[src/rtl/unidade_de_controle.sv]
// Multicycle FETCH/DECODE/EXEC control FSM for the 8-bit accumulator CPU.
// Optional macro: CTRL_COND_BRANCH_EN enables JZ/JNZ; otherwise they decode as NOP.
module unidade_de_controle (
  input  logic       clock,
  input  logic       reset,
  input  logic [3:0] opcode,
  input  logic [7:0] acOut,
  output logic       ld_ac,
  output logic       ac_src,
  output logic       pc_src,
  output logic       ld_pc,
  output logic       dm_we,
  output logic       halted,
  output logic [7:0] instr_count
);

  typedef enum logic [1:0] {
    FETCH  = 2'd0,
    DECODE = 2'd1,
    EXEC   = 2'd2,
    HALT   = 2'd3
  } state_t;

  localparam logic [3:0] OP_LOAD  = 4'b0001;
  localparam logic [3:0] OP_STORE = 4'b0010;
  localparam logic [3:0] OP_ADD   = 4'b0011;
  localparam logic [3:0] OP_SUB   = 4'b0100;
  localparam logic [3:0] OP_AND   = 4'b0101;
  localparam logic [3:0] OP_OR    = 4'b0110;
  localparam logic [3:0] OP_XOR   = 4'b0111;
  localparam logic [3:0] OP_JMP   = 4'b1000;
  localparam logic [3:0] OP_JZ    = 4'b1001;
  localparam logic [3:0] OP_JNZ   = 4'b1010;
  localparam logic [3:0] OP_HALT  = 4'b1111;

  state_t     state_q, state_d;
  logic [3:0] op_q;
  logic [7:0] count_q;
  logic       ac_zero;

`ifdef CTRL_COND_BRANCH_EN
  assign ac_zero = (acOut == 8'h00);
`else
  // Conditional branches are compiled out, so the accumulator is not observed.
  logic unused_acout;
  assign unused_acout = ^acOut;
  assign ac_zero      = 1'b0;
`endif

  always_ff @(posedge clock) begin
    if (!reset) begin
      state_q <= FETCH;
      op_q    <= 4'b0000;
      count_q <= 8'h00;
    end else begin
      state_q <= state_d;
      if (state_q == DECODE) op_q <= opcode;
      if (state_q == EXEC) count_q <= count_q + 8'd1;
    end
  end

  always_comb begin
    state_d = state_q;
    ld_ac   = 1'b0;
    ac_src  = 1'b0;
    pc_src  = 1'b0;
    ld_pc   = 1'b0;
    dm_we   = 1'b0;
    halted  = 1'b0;
    unique case (state_q)
      FETCH:  state_d = DECODE;
      DECODE: state_d = EXEC;
      EXEC: begin
        if (op_q == OP_HALT) begin
          state_d = HALT;
        end else begin
          state_d = FETCH;
          ld_pc   = 1'b1;
          case (op_q)
            OP_LOAD: begin
              ld_ac  = 1'b1;
              ac_src = 1'b1;
            end
            OP_STORE: dm_we = 1'b1;
            OP_ADD, OP_SUB, OP_AND, OP_OR, OP_XOR: ld_ac = 1'b1;
            OP_JMP: pc_src = 1'b1;
`ifdef CTRL_COND_BRANCH_EN
            OP_JZ:  pc_src = ac_zero;
            OP_JNZ: pc_src = !ac_zero;
`endif
            default: ;
          endcase
        end
      end
      HALT: halted = 1'b1;
      default: state_d = FETCH;
    endcase
  end

  assign instr_count = count_q;

endmodule

[config.mk]
export PLATFORM = ihp-sg13g2
export DESIGN_NAME = unidade_de_controle
export DESIGN_NICKNAME = d
export VERILOG_FILES = /design/src/rtl/unidade_de_controle.sv
export SDC_FILE = /design/constraint.sdc
export NUM_CORES = 1
export LEC_CHECK = 0
export ABC_CLOCK_PERIOD_IN_PS = 1000
export BUFFER_PORTS_ARGS = -buffer_cell sg13g2_buf_1
export CORE_AREA = 20 20 83 86
export DETAILED_ROUTE_END_ITERATION = 10
export DIE_AREA = 0 0 103 106
export PLACE_DENSITY = 0.69
export SETUP_SLACK_MARGIN = 0.1
export SLEW_MARGIN = 15
export SYNTH_ARGS = -nofsm -noshare
export SYNTH_HDL_FRONTEND = slang
export SYNTH_SLANG_ARGS = --single-unit
export TNS_END_PERCENT = 20
[constraint.sdc]
create_clock -name clock -period 1 [get_ports clock]
set_input_delay 0.05 -clock clock [delete_from_list [all_inputs] [get_ports clock]]
set_output_delay 0.05 -clock clock [all_outputs]
set_load 0.02 [all_outputs]
# ---- Yosys cells after proc, flatten, opt, wreduce, memory -nomap -nowiden
# Index checks and enable logic that the tools add are counted.
# Widths: inputs -> output; s select.
dict set report totals {
  regBits 14
  latch_bits 0
  ramBits 0
  mem_bits_ro 0
  in_bits 14
  out_inout_bits 14
  elab_cells 36
  n_memories 0
}
dict set report classes {
  addsub 1
  n_mul 0
  div 0
  order_cmp 0
  n_eq_ne 12
  shift 0
  n_mux 17
  bitwise_logic 0
  n_reduce_logical 3
}
# op count
set ops {}
lappend ops {{$eq 4x3->1 const B} 4}
lappend ops {{$mux 1} 15}
lappend ops {{$add 8x1->8 const B} 1}
lappend ops {{$eq 4x2->1 const B} 2}
lappend ops {{$eq 4x4->1 const B} 2}
lappend ops {{$pmux 2 s3} 1}
lappend ops {{$reduce_or 6->1} 1}
lappend ops {{$eq 2x2->1 const B} 2}
lappend ops {{$eq 4x1->1 const B} 1}
lappend ops {{$reduce_bool 3->1} 1}
lappend ops {{$eq 2x1->1 const B} 1}
lappend ops {{$logic_not 2->1} 1}
lappend ops {{$mux 2} 1}

# ---- Longest topological paths before layout
# Gate-level depths: netlist of run 1.
dict set report depth {
  depth_word 5
  depth_mapped 4
  mapped_depth_nobuf 3
}

# ---- Worst setup path after synthesis of run 1
# OpenSTA, ideal clock, no wires.
dict set report synth_path {
  path_type {flip-flop to flip-flop}
  start {register count_q[3] (netlist: instr_count[3])}
  end {register count_q[7] (netlist: instr_count[7])}
  setup_time_ns 0.122
  arrival_ns 0.777
  t_required_ns 0.878
  path_slack_ns 0.101
  stages_incl_launch_ff 4
  n_path_buf 0
  synth_period_minus_slack_ns 0.899
  path_cell_list {dfrbpq_1 -> nand4_1 -> nor3_2 -> mux2_1}
}
dict set report synth_between {
  elab_chain_cells 1
}
# element line_no
set synth_lines {}
lappend synth_lines {{start: declaration} 38} ;# logic [7:0] count_q;
lappend synth_lines {{start signal: assignment} 58} ;# if (state_q == EXEC) count_q <= count_q + 8'd1;
lappend synth_lines {{$add 8x1->8} 58}
# Every way passes these cells.
# A chain may end at the register's enable or synchronous reset.

# ---- Final worst setup path of run 1
dict set report layout_path {
  start {register state_q[1]}
  end {register count_q[7] (netlist: instr_count[7])}
}
dict set report layout_between {
  elab_chain_cells 1
}
# element line_no
set layout_lines {}
lappend layout_lines {{start: declaration} 36} ;# state_t state_q, state_d;
lappend layout_lines {{start signal: assignment} 56} ;# state_q <= state_d;
lappend layout_lines {{$eq 2x2->1} 58}
# Every way passes these cells.

==> results by group, run 1 <==
Route
  • DR pass1 iterations: 3
  • Routed vias: 630
  • Vias/cell: between 4 and 5
  • Drt drc: 0
  • Routed wl Metal3: ~830 um
  • Final WL: 2590 um
  • Metal4 Wirelength: 27 um
  • Avg WL per Cell: between 20 and 25 um
  • Routed Metal2 length: 1730 um
  • Post-route ant nets: 0
  • Iter 0 DRT Violations: 10

Placement
  • Pre-CTS setup slack: approximately 0.11 ns
  • Hpwl dp: between 1500 and 2000 um
  • Port-buffer cells: 19
  • Placed Area: approximately 0.0016 mm2
  • Gpl congestion: 0.488
  • Inst Count DP: ~120

Setup path
  • CP Capture Type: register
  • RR Endpoint: instr_count[7]$_SDFFE_PN0P_
  • Critical path class: register to register
  • CP Max Fanout: 4
  • Reg2Reg Depth: 5
  • Crit-path leading delay family: flip-flops
  • Worst Path Required: 1.07 ns
  • Reg2reg setup slack: 0.10 ns
  • Critical path cell sequence: nand3b_1 -> buf_4 -> buf_2 -> nor3_2 -> mux2_1
  • CP max stage cell: dfrbpq_2
  • Startpoint Class: register
  • Worst Path Buf+Inv: 2
  • Crit path largest cell delay: approximately 0.22 ns
  • WP data arrival: approximately 0.97 ns
  • FF-to-FF Start: state_q[1]$_SDFFE_PN0P_

STA
  • Pins over their fanout limit: 0
  • Least-Margin Pin Slew: approximately 0.17 ns
  • Hold WS: 0.0402 ns
  • Fin crit share: approximately 90%
  • Unrepaired setup endpoints after global routing: true
  • Max Fclk: 1110 MHz
  • Setup Viol. Count Final: 0
  • Rel. slew slack: between 90 and 100%
  • Slew Limit Fails: 0
  • Minimum clock period: 0.897 ns
  • Final worst slack: between 0.1 and 0.15 ns
  • Clock skew: 0.00576 ns
  • Setup TNS: 0 ns
  • Endpoints failing hold: 0

Final layout
  • Area Overhead vs Synth: 31.0%
  • Final std cells w/o fill: 127
  • Fin area: 0.00174 mm2
  • Ratio of cells with drive above 1 in the final layout: 20.5%
  • Nets@finish: 143
  • Final Core Density: 46.1%
  • Antenna diodes: 0

Power and ir drop
  • Leakage power: approximately 130 nW
  • Switch Pwr: between 0.15 and 0.2 mW
  • Tot Pwr: between 1 and 1.5 mW
  • Logic pwr share: under 10%
  • Seq pwr share: around three quarters
  • Sw frac: between 15 and 20%
  • Worst VDD drop: about 2.8 mV
  • Cell Int Power: between 0.8 and 0.9 mW
  • PwrDens: between 600 and 700 mW/mm2
  • Clk pwr share: around 16%

Global routing
  • Initial antenna violation count: 0
  • Total congestion overflow: 0
  • Largest net degree at the start of global routing: 9
  • Via count of the first global-routing pass: between 600 and 700
  • Total GRT Usage: between 3 and 4%
  • First-pass GRT wire length: ~4000 um

Clock tree
  • CTS HTree Levels: 1
  • TritonCTS clock tree: built
  • Worst skew pair latency: 0.17 ns
  • Clock sink count: 14
  • Deepest clock path buffer count: 2
  • Total CTS buffers: 3
  • Root cell of the clock tree: buf_2
  • Clk slew on worst S/H paths: 0.08 ns

Synth
  • Synthesized flop and latch total: 14
  • Distinct cells, synth: 22
  • Syn Inst Count: 80
  • Area contributors post-synth: dfrbpq_1, nand2b_1, a21oi_1
  • Synth Warn #: 1
  • Sequential-to-total area share from yosys stat: about 52%
  • Top-area cell type share of the netlist area: about 52%
  • Post-Syn Area per Cell: between 15 and 20 um2
  • Top cell type by total area after synthesis: dfrbpq_1
  • Mapped cell area: 0.00133 mm2

Die
  • Core area: between 0.003 and 0.004 mm2
  • Die area: about 0.011 mm2
  • Chip width: approximately 100 um
  • DIE HEIGHT: 106 um
  • FP Rows: 16
  • Starting density of the core: a little over a third
  • I/O pins: 28
  • Tapcells: 0

Run status
  • Status: completed

Worst hold path
  • Min-delay src: opcode[0]
  • Min-Delay Path Depth: 3
  • Worst Hold Class: input pin to register
  • Hold path endpoint: op_q[0]$_SDFFE_PN0P_

Run
  • Max Cap Viol: 0
what timing repair did:
| item | in CTS | in global routing |
|---|---|---|
| hold buffers | 0 | 0 |
| hold endpoints to repair | 0 | 0 |
| pin swaps | 0 | 4 |
| gates resized for setup | 6 | 12 |
| setup endpoints to repair | 7 | 9 |
| setup buffers | 3 | 6 |
| gates cloned | 0 | 0 |
per-layer routing:
metal	up-vias	track usage, %	share of wire, %
Metal1	359	-	-
Metal3	6	3.95	32
Metal4	0	0	1.0
Metal5	-	0	0
Metal2	265	10.6	67
cell families after synthesis:
kind of cell	after synthesis	synth area share (%)
AO/OA/AOI/OAI	11	7.51
XOR/XNOR	2	2.19
buffers and inverters	8	4.10
AND/OR/NAND/NOR	41	29.9
flip-flops	14	51.6
other	1	0.546
multiplexers	3	4.10
synth_stat cells:
master / n
dfrbpq_1: 14
nand2b_1: 8
a21oi_1: 7
nor2_1: 7
inv_1: 6
nand2_1: 6
and2_1: 4
o21ai_1: 4
mux2_1: 3
nor3_2: 3
nor4_1: 3
or3_1: 3
nand4_1: 2
nor3_1: 2
buf_1: 1
buf_4: 1
nand3b_1: 1
nor2b_1: 1
nor2b_2: 1
tiehi: 1
xnor2_1: 1
xor2_1: 1
registers in the layout, indices dropped and copies added (netlist names):
register	cells
op_q	4
instr_count	8
state_q	2
worst max-delay path by stage:
stage                                      startpoint                     endpoint  slack, ns  depth (start not counted)
final                         state_q[1]$_SDFFE_PN0P_  instr_count[7]$_SDFFE_PN0P_       0.10                          5
after global routing          state_q[1]$_SDFFE_PN0P_                        ld_pc       0.04                          4
after CTS                     state_q[0]$_SDFFE_PN0P_                        dm_we       0.07                          4
after detailed placement      state_q[1]$_SDFFE_PN0P_  instr_count[2]$_SDFFE_PN0P_       0.11                          5
after global placement        state_q[1]$_SDFFE_PN0P_  instr_count[2]$_SDFFE_PN0P_       0.13                          5
after floorplan           instr_count[3]$_SDFFE_PN0P_  instr_count[7]$_SDFFE_PN0P_       0.10                          3
layout by cell type, fill, tap and decap left out, drive strengths merged:
master   n
nand2b   8
o21ai    4
nand4    2
nor2b    2
xnor2    1
inv      6
dfrbpq  14
tiehi   14
a21oi    7
nand2    6
xor2     1
nor2     7
and2     4
nor4     3
nor3     5
or3      3
buf     36
nand3b   1
mux2     3
power groups by stage:
stage	logic [mW]	clock network [mW]	registers, mW
2_1_floorplan	0.0548	0	0.805
3_3_place_gp	0.0759	0	0.805
3_5_place_dp	0.0783	0	0.807
4_1_cts	0.0829	0.176	0.791
5_1_grt	0.106	0.196	0.796
6_report	0.0945	0.169	0.796
final cells by class:
class                      instances  area, um2
clock buffer                       3       27.2
fill                             246       2030
inverter                           6       32.7
multi-input combinational         57        621
sequential                        14        697
tie                               14        102
timing repair buffer              33        261
worst min-delay path: cells and delay by family:
family	cells	cell delay (ns)
buffers and inverters	1	0.05
AOI/OAI and AO/OA	1	0.05
and+or+nand+nor	1	0.03
(Power assumes the default switching activity.)
==> run 2: changes to the inputs <==
--- a/config.mk
+++ b/config.mk
@@ -7,10 +7,12 @@
 export LEC_CHECK = 0
 export ABC_CLOCK_PERIOD_IN_PS = 1000
 export BUFFER_PORTS_ARGS = -buffer_cell sg13g2_buf_1
-export CORE_AREA = 20 20 83 86
+export CORE_AREA = 18 18 81 84
 export DETAILED_ROUTE_END_ITERATION = 10
-export DIE_AREA = 0 0 103 106
+export DIE_AREA = 0 0 99 102
+export GPL_TIMING_DRIVEN = 0
 export PLACE_DENSITY = 0.69
+export RECOVER_POWER = 100
 export SETUP_SLACK_MARGIN = 0.1
 export SLEW_MARGIN = 15
 export SYNTH_ARGS = -nofsm -noshare
==> results by group, run 2 (synthesized netlist as in run 1, its figures left out) <==
Run status
  • Status: completed

Route
  • Routed vias: between 600 and 700
  • Vias/cell: 4.89
  • Final WL: 2540 um
  • Avg WL per Cell: about 20 um
  • Drt drc: 0
  • Post-route ant nets: 0
  • Iter 0 DRT Violations: 45
  • DR pass1 iterations: 4

Power and ir drop
  • Leakage power: 147 nW
  • Worst VDD drop: about 4.4 mV
  • PwrDens: 609 mW/mm2

Final layout
  • Number of fill cells: 258
  • Nets@finish: 140
  • Largest register FFs: 8
  • Commonest cells after routing, fill and taps aside: buf_1, tiehi, dfrbpq_1, nand2b_1, buf_2
  • Ratio of cells with drive above 1 in the final layout: between 10% and 20%
  • Antenna diodes: 0
  • Final Core Density: between 40% and 50%
  • Fin area: approximately 0.0017 mm2
  • Area Overhead vs Synth: 30.3%
  • Commonest non-fill, non-tap cell in the layout: buf_1

Die
  • DIE HEIGHT: 102 um
  • Chip width: about 100 um
  • Starting density of the core: 33.1%
  • Core area: about 0.0040 mm2
  • FP Rows: 17
  • I/O pins: 28
  • Tapcells: 0
  • Die area: between 0.01 and 0.015 mm2

Worst hold path
  • Min-Delay Path Depth: 3
  • Min-delay src: opcode[2]
  • Hold path endpoint: op_q[2]$_SDFFE_PN0P_
  • Worst Hold Class: input pin to register

Clock tree
  • Worst skew pair latency: ~0.18 ns
  • Clock sink count: 14
  • TritonCTS clock tree: built
  • Total CTS buffers: 3
  • Root cell of the clock tree: buf_2
  • Deepest clock path buffer count: 2
  • CTS HTree Levels: 1
  • Clk slew on worst S/H paths: 0.08 ns

STA
  • Rel. slew slack: about 93%
  • Pins over their fanout limit: 0
  • Max Fclk: roughly 1100 MHz
  • Setup Viol. Count Final: 0
  • Minimum clock period: just over 0.9 ns
  • Slew Limit Fails: 0
  • Fin crit share: about nine tenths
  • Clock skew: about 0.0052 ns
  • Hold WS: ~0.034 ns
  • Endpoints failing hold: 0
  • Setup TNS: 0 ns
  • Least-Margin Pin Slew: between 0.15 and 0.2 ns
  • Unrepaired setup endpoints after global routing: true

Setup path
  • Startpoint Class: register
  • Reg2Reg Depth: 5
  • Worst Path Required: about 1.1 ns
  • CP Capture Type: register
  • Critical path class: register to register
  • FF-to-FF Start: state_q[0]$_SDFFE_PN0P_
  • RR Endpoint: instr_count[4]$_SDFFE_PN0P_
  • Reg2reg setup slack: just over 0.08 ns
  • CP Max Fanout: 8
  • WP data arrival: between 0.9 and 1 ns

Placement
  • Port-buffer cells: 19
  • Hpwl dp: 1980 um
  • Placed Area: roughly 0.0016 mm2
  • Gpl congestion: 0.451

Global routing
  • Largest net degree at the start of global routing: 9
  • Initial antenna violation count: 0
  • Via count of the first global-routing pass: ~630
  • Total congestion overflow: 0
  • Total GRT Usage: around 3.8%
  • First-pass GRT wire length: between 4000 and 5000 um

Run
  • Max Cap Viol: 0
==> run 2: cell types whose count changed in the layout (fill, tap and decap cells not counted), sizes merged <==
cell / previous run / this run
buf: 36 / 33
==> run 2: metal layers <==
layer | up-vias | routed length, um | GRT usage (%)
Metal2 | 245 | 1610 | 11.2
Metal5 | - | 0 | 0
Metal1 | 355 | - | -
Metal3 | 6 | 889 | 4.57
Metal4 | 0 | 36 | 0
==> run 2: per-stage QoR <==
| step | setup WS (ns) | power [mW] | cells |
|---|---|---|---|
| finish | 0.0821 | 1.05 | 124 |
| global route | 0.0211 | 1.10 | 124 |
| global placement | 0.0992 | 0.878 | 112 |
| floorplan | 0.101 | 0.860 | 93 |
| detailed placement | 0.00673 | 0.886 | 115 |
| CTS | 0.0891 | 1.06 | 122 |
==> run 2: layout make-up <==
| class | count | area (um2) | area share, % |
|---|---|---|---|
| buffer | 2 | 21.8 | 1.26 |
| clock buffer | 3 | 27.2 | 1.57 |
| inverter | 6 | 32.7 | 1.89 |
| multi-input combinational | 57 | 621 | 35.8 |
| sequential | 14 | 693 | 40.0 |
| tie | 14 | 102 | 5.87 |
| timing repair buffer | 28 | 234 | 13.5 |
==> run 2: worst max-delay path: stages (launching register included) <==
cell and delay [ns]:
dfrbpq_1 0.22, nand3b_1 0.12, buf_4 0.09, buf_4 0.10
nor3_2 0.11, mux2_1 0.18
==> run 2: repair_timing <==
action                                  in CTS  in global routing
endpoints found under the setup margin      12                  9
setup buffers                                4                  2
pin swaps                                    1                  2
hold buffers                                 0                  0
gates resized for setup                     16                  2
==> run 2: how the worst max path moves through the flow <==
| stage | from | end | slack, ns | depth (start not counted) |
|---|---|---|---|---|
| floorplan | instr_count[3]$_SDFFE_PN0P_ | instr_count[7]$_SDFFE_PN0P_ | 0.10 | 3 |
| global placement | instr_count[1]$_SDFFE_PN0P_ | instr_count[7]$_SDFFE_PN0P_ | 0.1 | 3 |
| CTS | state_q[0]$_SDFFE_PN0P_ | instr_count[4]$_SDFFE_PN0P_ | 0.09 | 5 |
| finish | state_q[0]$_SDFFE_PN0P_ | instr_count[4]$_SDFFE_PN0P_ | 0.08 | 5 |
| global route | state_q[0]$_SDFFE_PN0P_ | pc_src | 0.02 | 4 |
| detailed placement | state_q[1]$_SDFFE_PN0P_ | instr_count[6]$_SDFFE_PN0P_ | 0.007 | 5 |
==> run 2: power breakdown <==
part           switching (mW)  internal [mW]
clock network           0.111         0.0606
registers              0.0171          0.778
logic                  0.0482         0.0400
total                   0.176          0.878
==> run 3: changes to the inputs <==
--- a/config.mk
+++ b/config.mk
@@ -5,12 +5,13 @@
 export SDC_FILE = /design/constraint.sdc
 export NUM_CORES = 1
 export LEC_CHECK = 0
-export ABC_CLOCK_PERIOD_IN_PS = 1000
 export BUFFER_PORTS_ARGS = -buffer_cell sg13g2_buf_1
 export CORE_AREA = 18 18 81 84
+export CTS_BUF_LIST = sg13g2_buf_2 sg13g2_buf_4 sg13g2_buf_8
 export DETAILED_ROUTE_END_ITERATION = 10
 export DIE_AREA = 0 0 99 102
 export GPL_TIMING_DRIVEN = 0
+export MAX_ROUTING_LAYER = Metal4
 export PLACE_DENSITY = 0.69
 export RECOVER_POWER = 100
 export SETUP_SLACK_MARGIN = 0.1
==> results by group, run 3 (synthesized netlist as in run 1, its figures left out) <==
STA
  • Least-Margin Pin Slew: 0.170 ns
  • Unrepaired setup endpoints after global routing: true
  • Endpoints failing hold: 0
  • Fin crit share: between 90 and 100%
  • Final worst slack: about 0.077 ns
  • Setup TNS: 0 ns
  • Max Fclk: roughly 1100 MHz
  • Slew Limit Fails: 0
  • Clock skew: about 0.0055 ns
  • Pins over their fanout limit: 0
  • Minimum clock period: 0.923 ns
  • Rel. slew slack: 93.2%
  • Setup Viol. Count Final: 0

Run status
  • Status: completed

Setup path
  • CP Capture Type: register
  • CP Max Fanout: 8
  • Reg2reg setup slack: between 0.07 and 0.08 ns
  • CP Capture Point: instr_count[4]$_SDFFE_PN0P_
  • WP data arrival: 0.99 ns
  • Critical path class: register to register
  • Startpoint Class: register
  • Worst Path Required: 1.07 ns
  • FF-to-FF Start: state_q[0]$_SDFFE_PN0P_
  • Worst setup startpoint: state_q[0]$_SDFFE_PN0P_
  • Reg2Reg Depth: 5
  • RR Endpoint: instr_count[4]$_SDFFE_PN0P_

Final layout
  • Register area: 693 um2
  • Area Overhead vs Synth: 30.3%
  • Commonest non-fill, non-tap cell in the layout: buf_1
  • Final Core Density: between 40% and 50%
  • Largest register FFs: 8
  • Nets@finish: 140
  • Antenna diodes: 0
  • Area of the multi-input gates: 621 um2
  • Commonest cells after routing, fill and taps aside: buf_1, tiehi, dfrbpq_1, nand2b_1, buf_2
  • Number of fill cells: about 260
  • Ratio of cells with drive above 1 in the final layout: 19.4%

Die
  • Starting density of the core: 33.1%
  • Core area: about 0.0040 mm2
  • Die area: slightly above 0.01 mm2
  • Chip width: roughly 99 um
  • Tapcells: 0
  • DIE HEIGHT: 102 um
  • I/O pins: 28
  • FP Rows: 17

Global routing
  • Initial antenna violation count: 0
  • Largest net degree at the start of global routing: 9
  • Total congestion overflow: 0
  • First-pass GRT wire length: a little over 4000 um
  • Total GRT Usage: ~5.2%
  • Via count of the first global-routing pass: about 640

Clock tree
  • Deepest clock path buffer count: 2
  • Cts hold-fix bufs: 0
  • Total CTS buffers: 3
  • TritonCTS clock tree: built
  • Worst skew pair latency: approximately 0.18 ns
  • Root cell of the clock tree: buf_2
  • Clk slew on worst S/H paths: approximately 0.080 ns
  • CTS HTree Levels: 1
  • Clock sink count: 14

Route
  • Vias/cell: just under 5
  • Routed wl Metal3: about 890 um
  • Final WL: 2530 um
  • Drt drc: 0
  • Avg WL per Cell: slightly above 20 um
  • Routed Metal2 length: between 1500 and 2000 um
  • Post-route ant nets: 0
  • Iter 0 DRT Violations: a little under 60
  • Routed vias: roughly 600
  • Metal4 Wirelength: ~6 um
  • DR pass1 iterations: 4

Placement
  • Gpl congestion: 0.554
  • Hpwl dp: between 1500 and 2000 um
  • Port-buffer cells: 19
  • Pre-CTS setup slack: roughly 0.0067 ns

Power and ir drop
  • PwrDens: approximately 610 mW/mm2
  • Logic pwr share: between 8 and 9%
  • Cell Int Power: roughly 0.9 mW
  • Clk pwr share: between 10% and 20%
  • Worst VDD drop: 4.42 mV
  • Sw frac: between 15 and 20%
  • Leakage power: roughly 150 nW
  • Seq pwr share: between 70% and 80%
  • Switch Pwr: 0.177 mW

Run
  • Max Cap Viol: 0

Worst hold path
  • Worst Hold Class: input pin to register
## run 3: cell counts in the layout (fill, tap and decap cells not counted)
Identical to the previous run, type by type.
## run 3: per-layer routing
layer / vias up / share of wire [%] / GRT usage (%)
Metal2: 247 / 65 / 11.2
Metal4: 0 / 0.24 / 0
Metal1: 355 / - / -
Metal5: - / 0 / -
Metal3: 2 / 35 / 4.57
## run 3: worst max-delay path: stages, from the launching register on
cell and delay (ns):
dfrbpq_1 0.22, nand3b_1 0.12, buf_4 0.09, buf_4 0.09, nor3_2 0.11, mux2_1 0.18
## run 3: how the worst min path moves through the flow
stage / start / endpoint / cells after the start
6_report: opcode[2] / op_q[2]$_SDFFE_PN0P_ / 3
5_1_grt: opcode[1] / op_q[1]$_SDFFE_PN0P_ / 3
4_1_cts: opcode[2] / op_q[2]$_SDFFE_PN0P_ / 3
3_5_place_dp: opcode[2] / op_q[2]$_SDFFE_PN0P_ / 3
3_3_place_gp: opcode[0] / op_q[0]$_SDFFE_PN0P_ / 3
2_1_floorplan: reset / state_q[1]$_SDFFE_PN0P_ / 1
## run 3: timing repair
item | CTS | global route
setup endpoints to repair | 12 | 9
gates cloned | 0 | 0
setup buffers | 4 | 2
pin swaps | 1 | 2
resized for setup | 16 | 2
## run 3: power by group through the flow
stage	clock network (mW)	logic, mW	registers [mW]
2_1_floorplan	0	0.0548	0.805
3_3_place_gp	0	0.0737	0.805
3_5_place_dp	0	0.0786	0.807
4_1_cts	0.177	0.0883	0.795
5_1_grt	0.204	0.0986	0.795
6_report	0.172	0.0883	0.795
## run 3: cell type report
class                   instances  area share (%)
clock buffers                   3            1.57
flip-flops and latches         14            40.0
plain buffers                   2            1.26
repair buffers                 28            13.5
inverters                       6            1.89
multi-input cells              57            35.8
tie cells                      14            5.87
## run 3: metrics by stage
| stage | cells | cell area [um2] | total power, mW | hold WS (ns) |
|---|---|---|---|---|
| global route | 124 | 1730 | 1.10 | 0.0221 |
| global placement | 112 | 1560 | 0.878 | 0.216 |
| finish | 124 | 1730 | 1.06 | 0.0336 |
| CTS | 122 | 1710 | 1.06 | 0.0259 |
| detailed placement | 115 | 1580 | 0.886 | 0.221 |
| floorplan | 93 | 1420 | 0.860 | 0.137 |
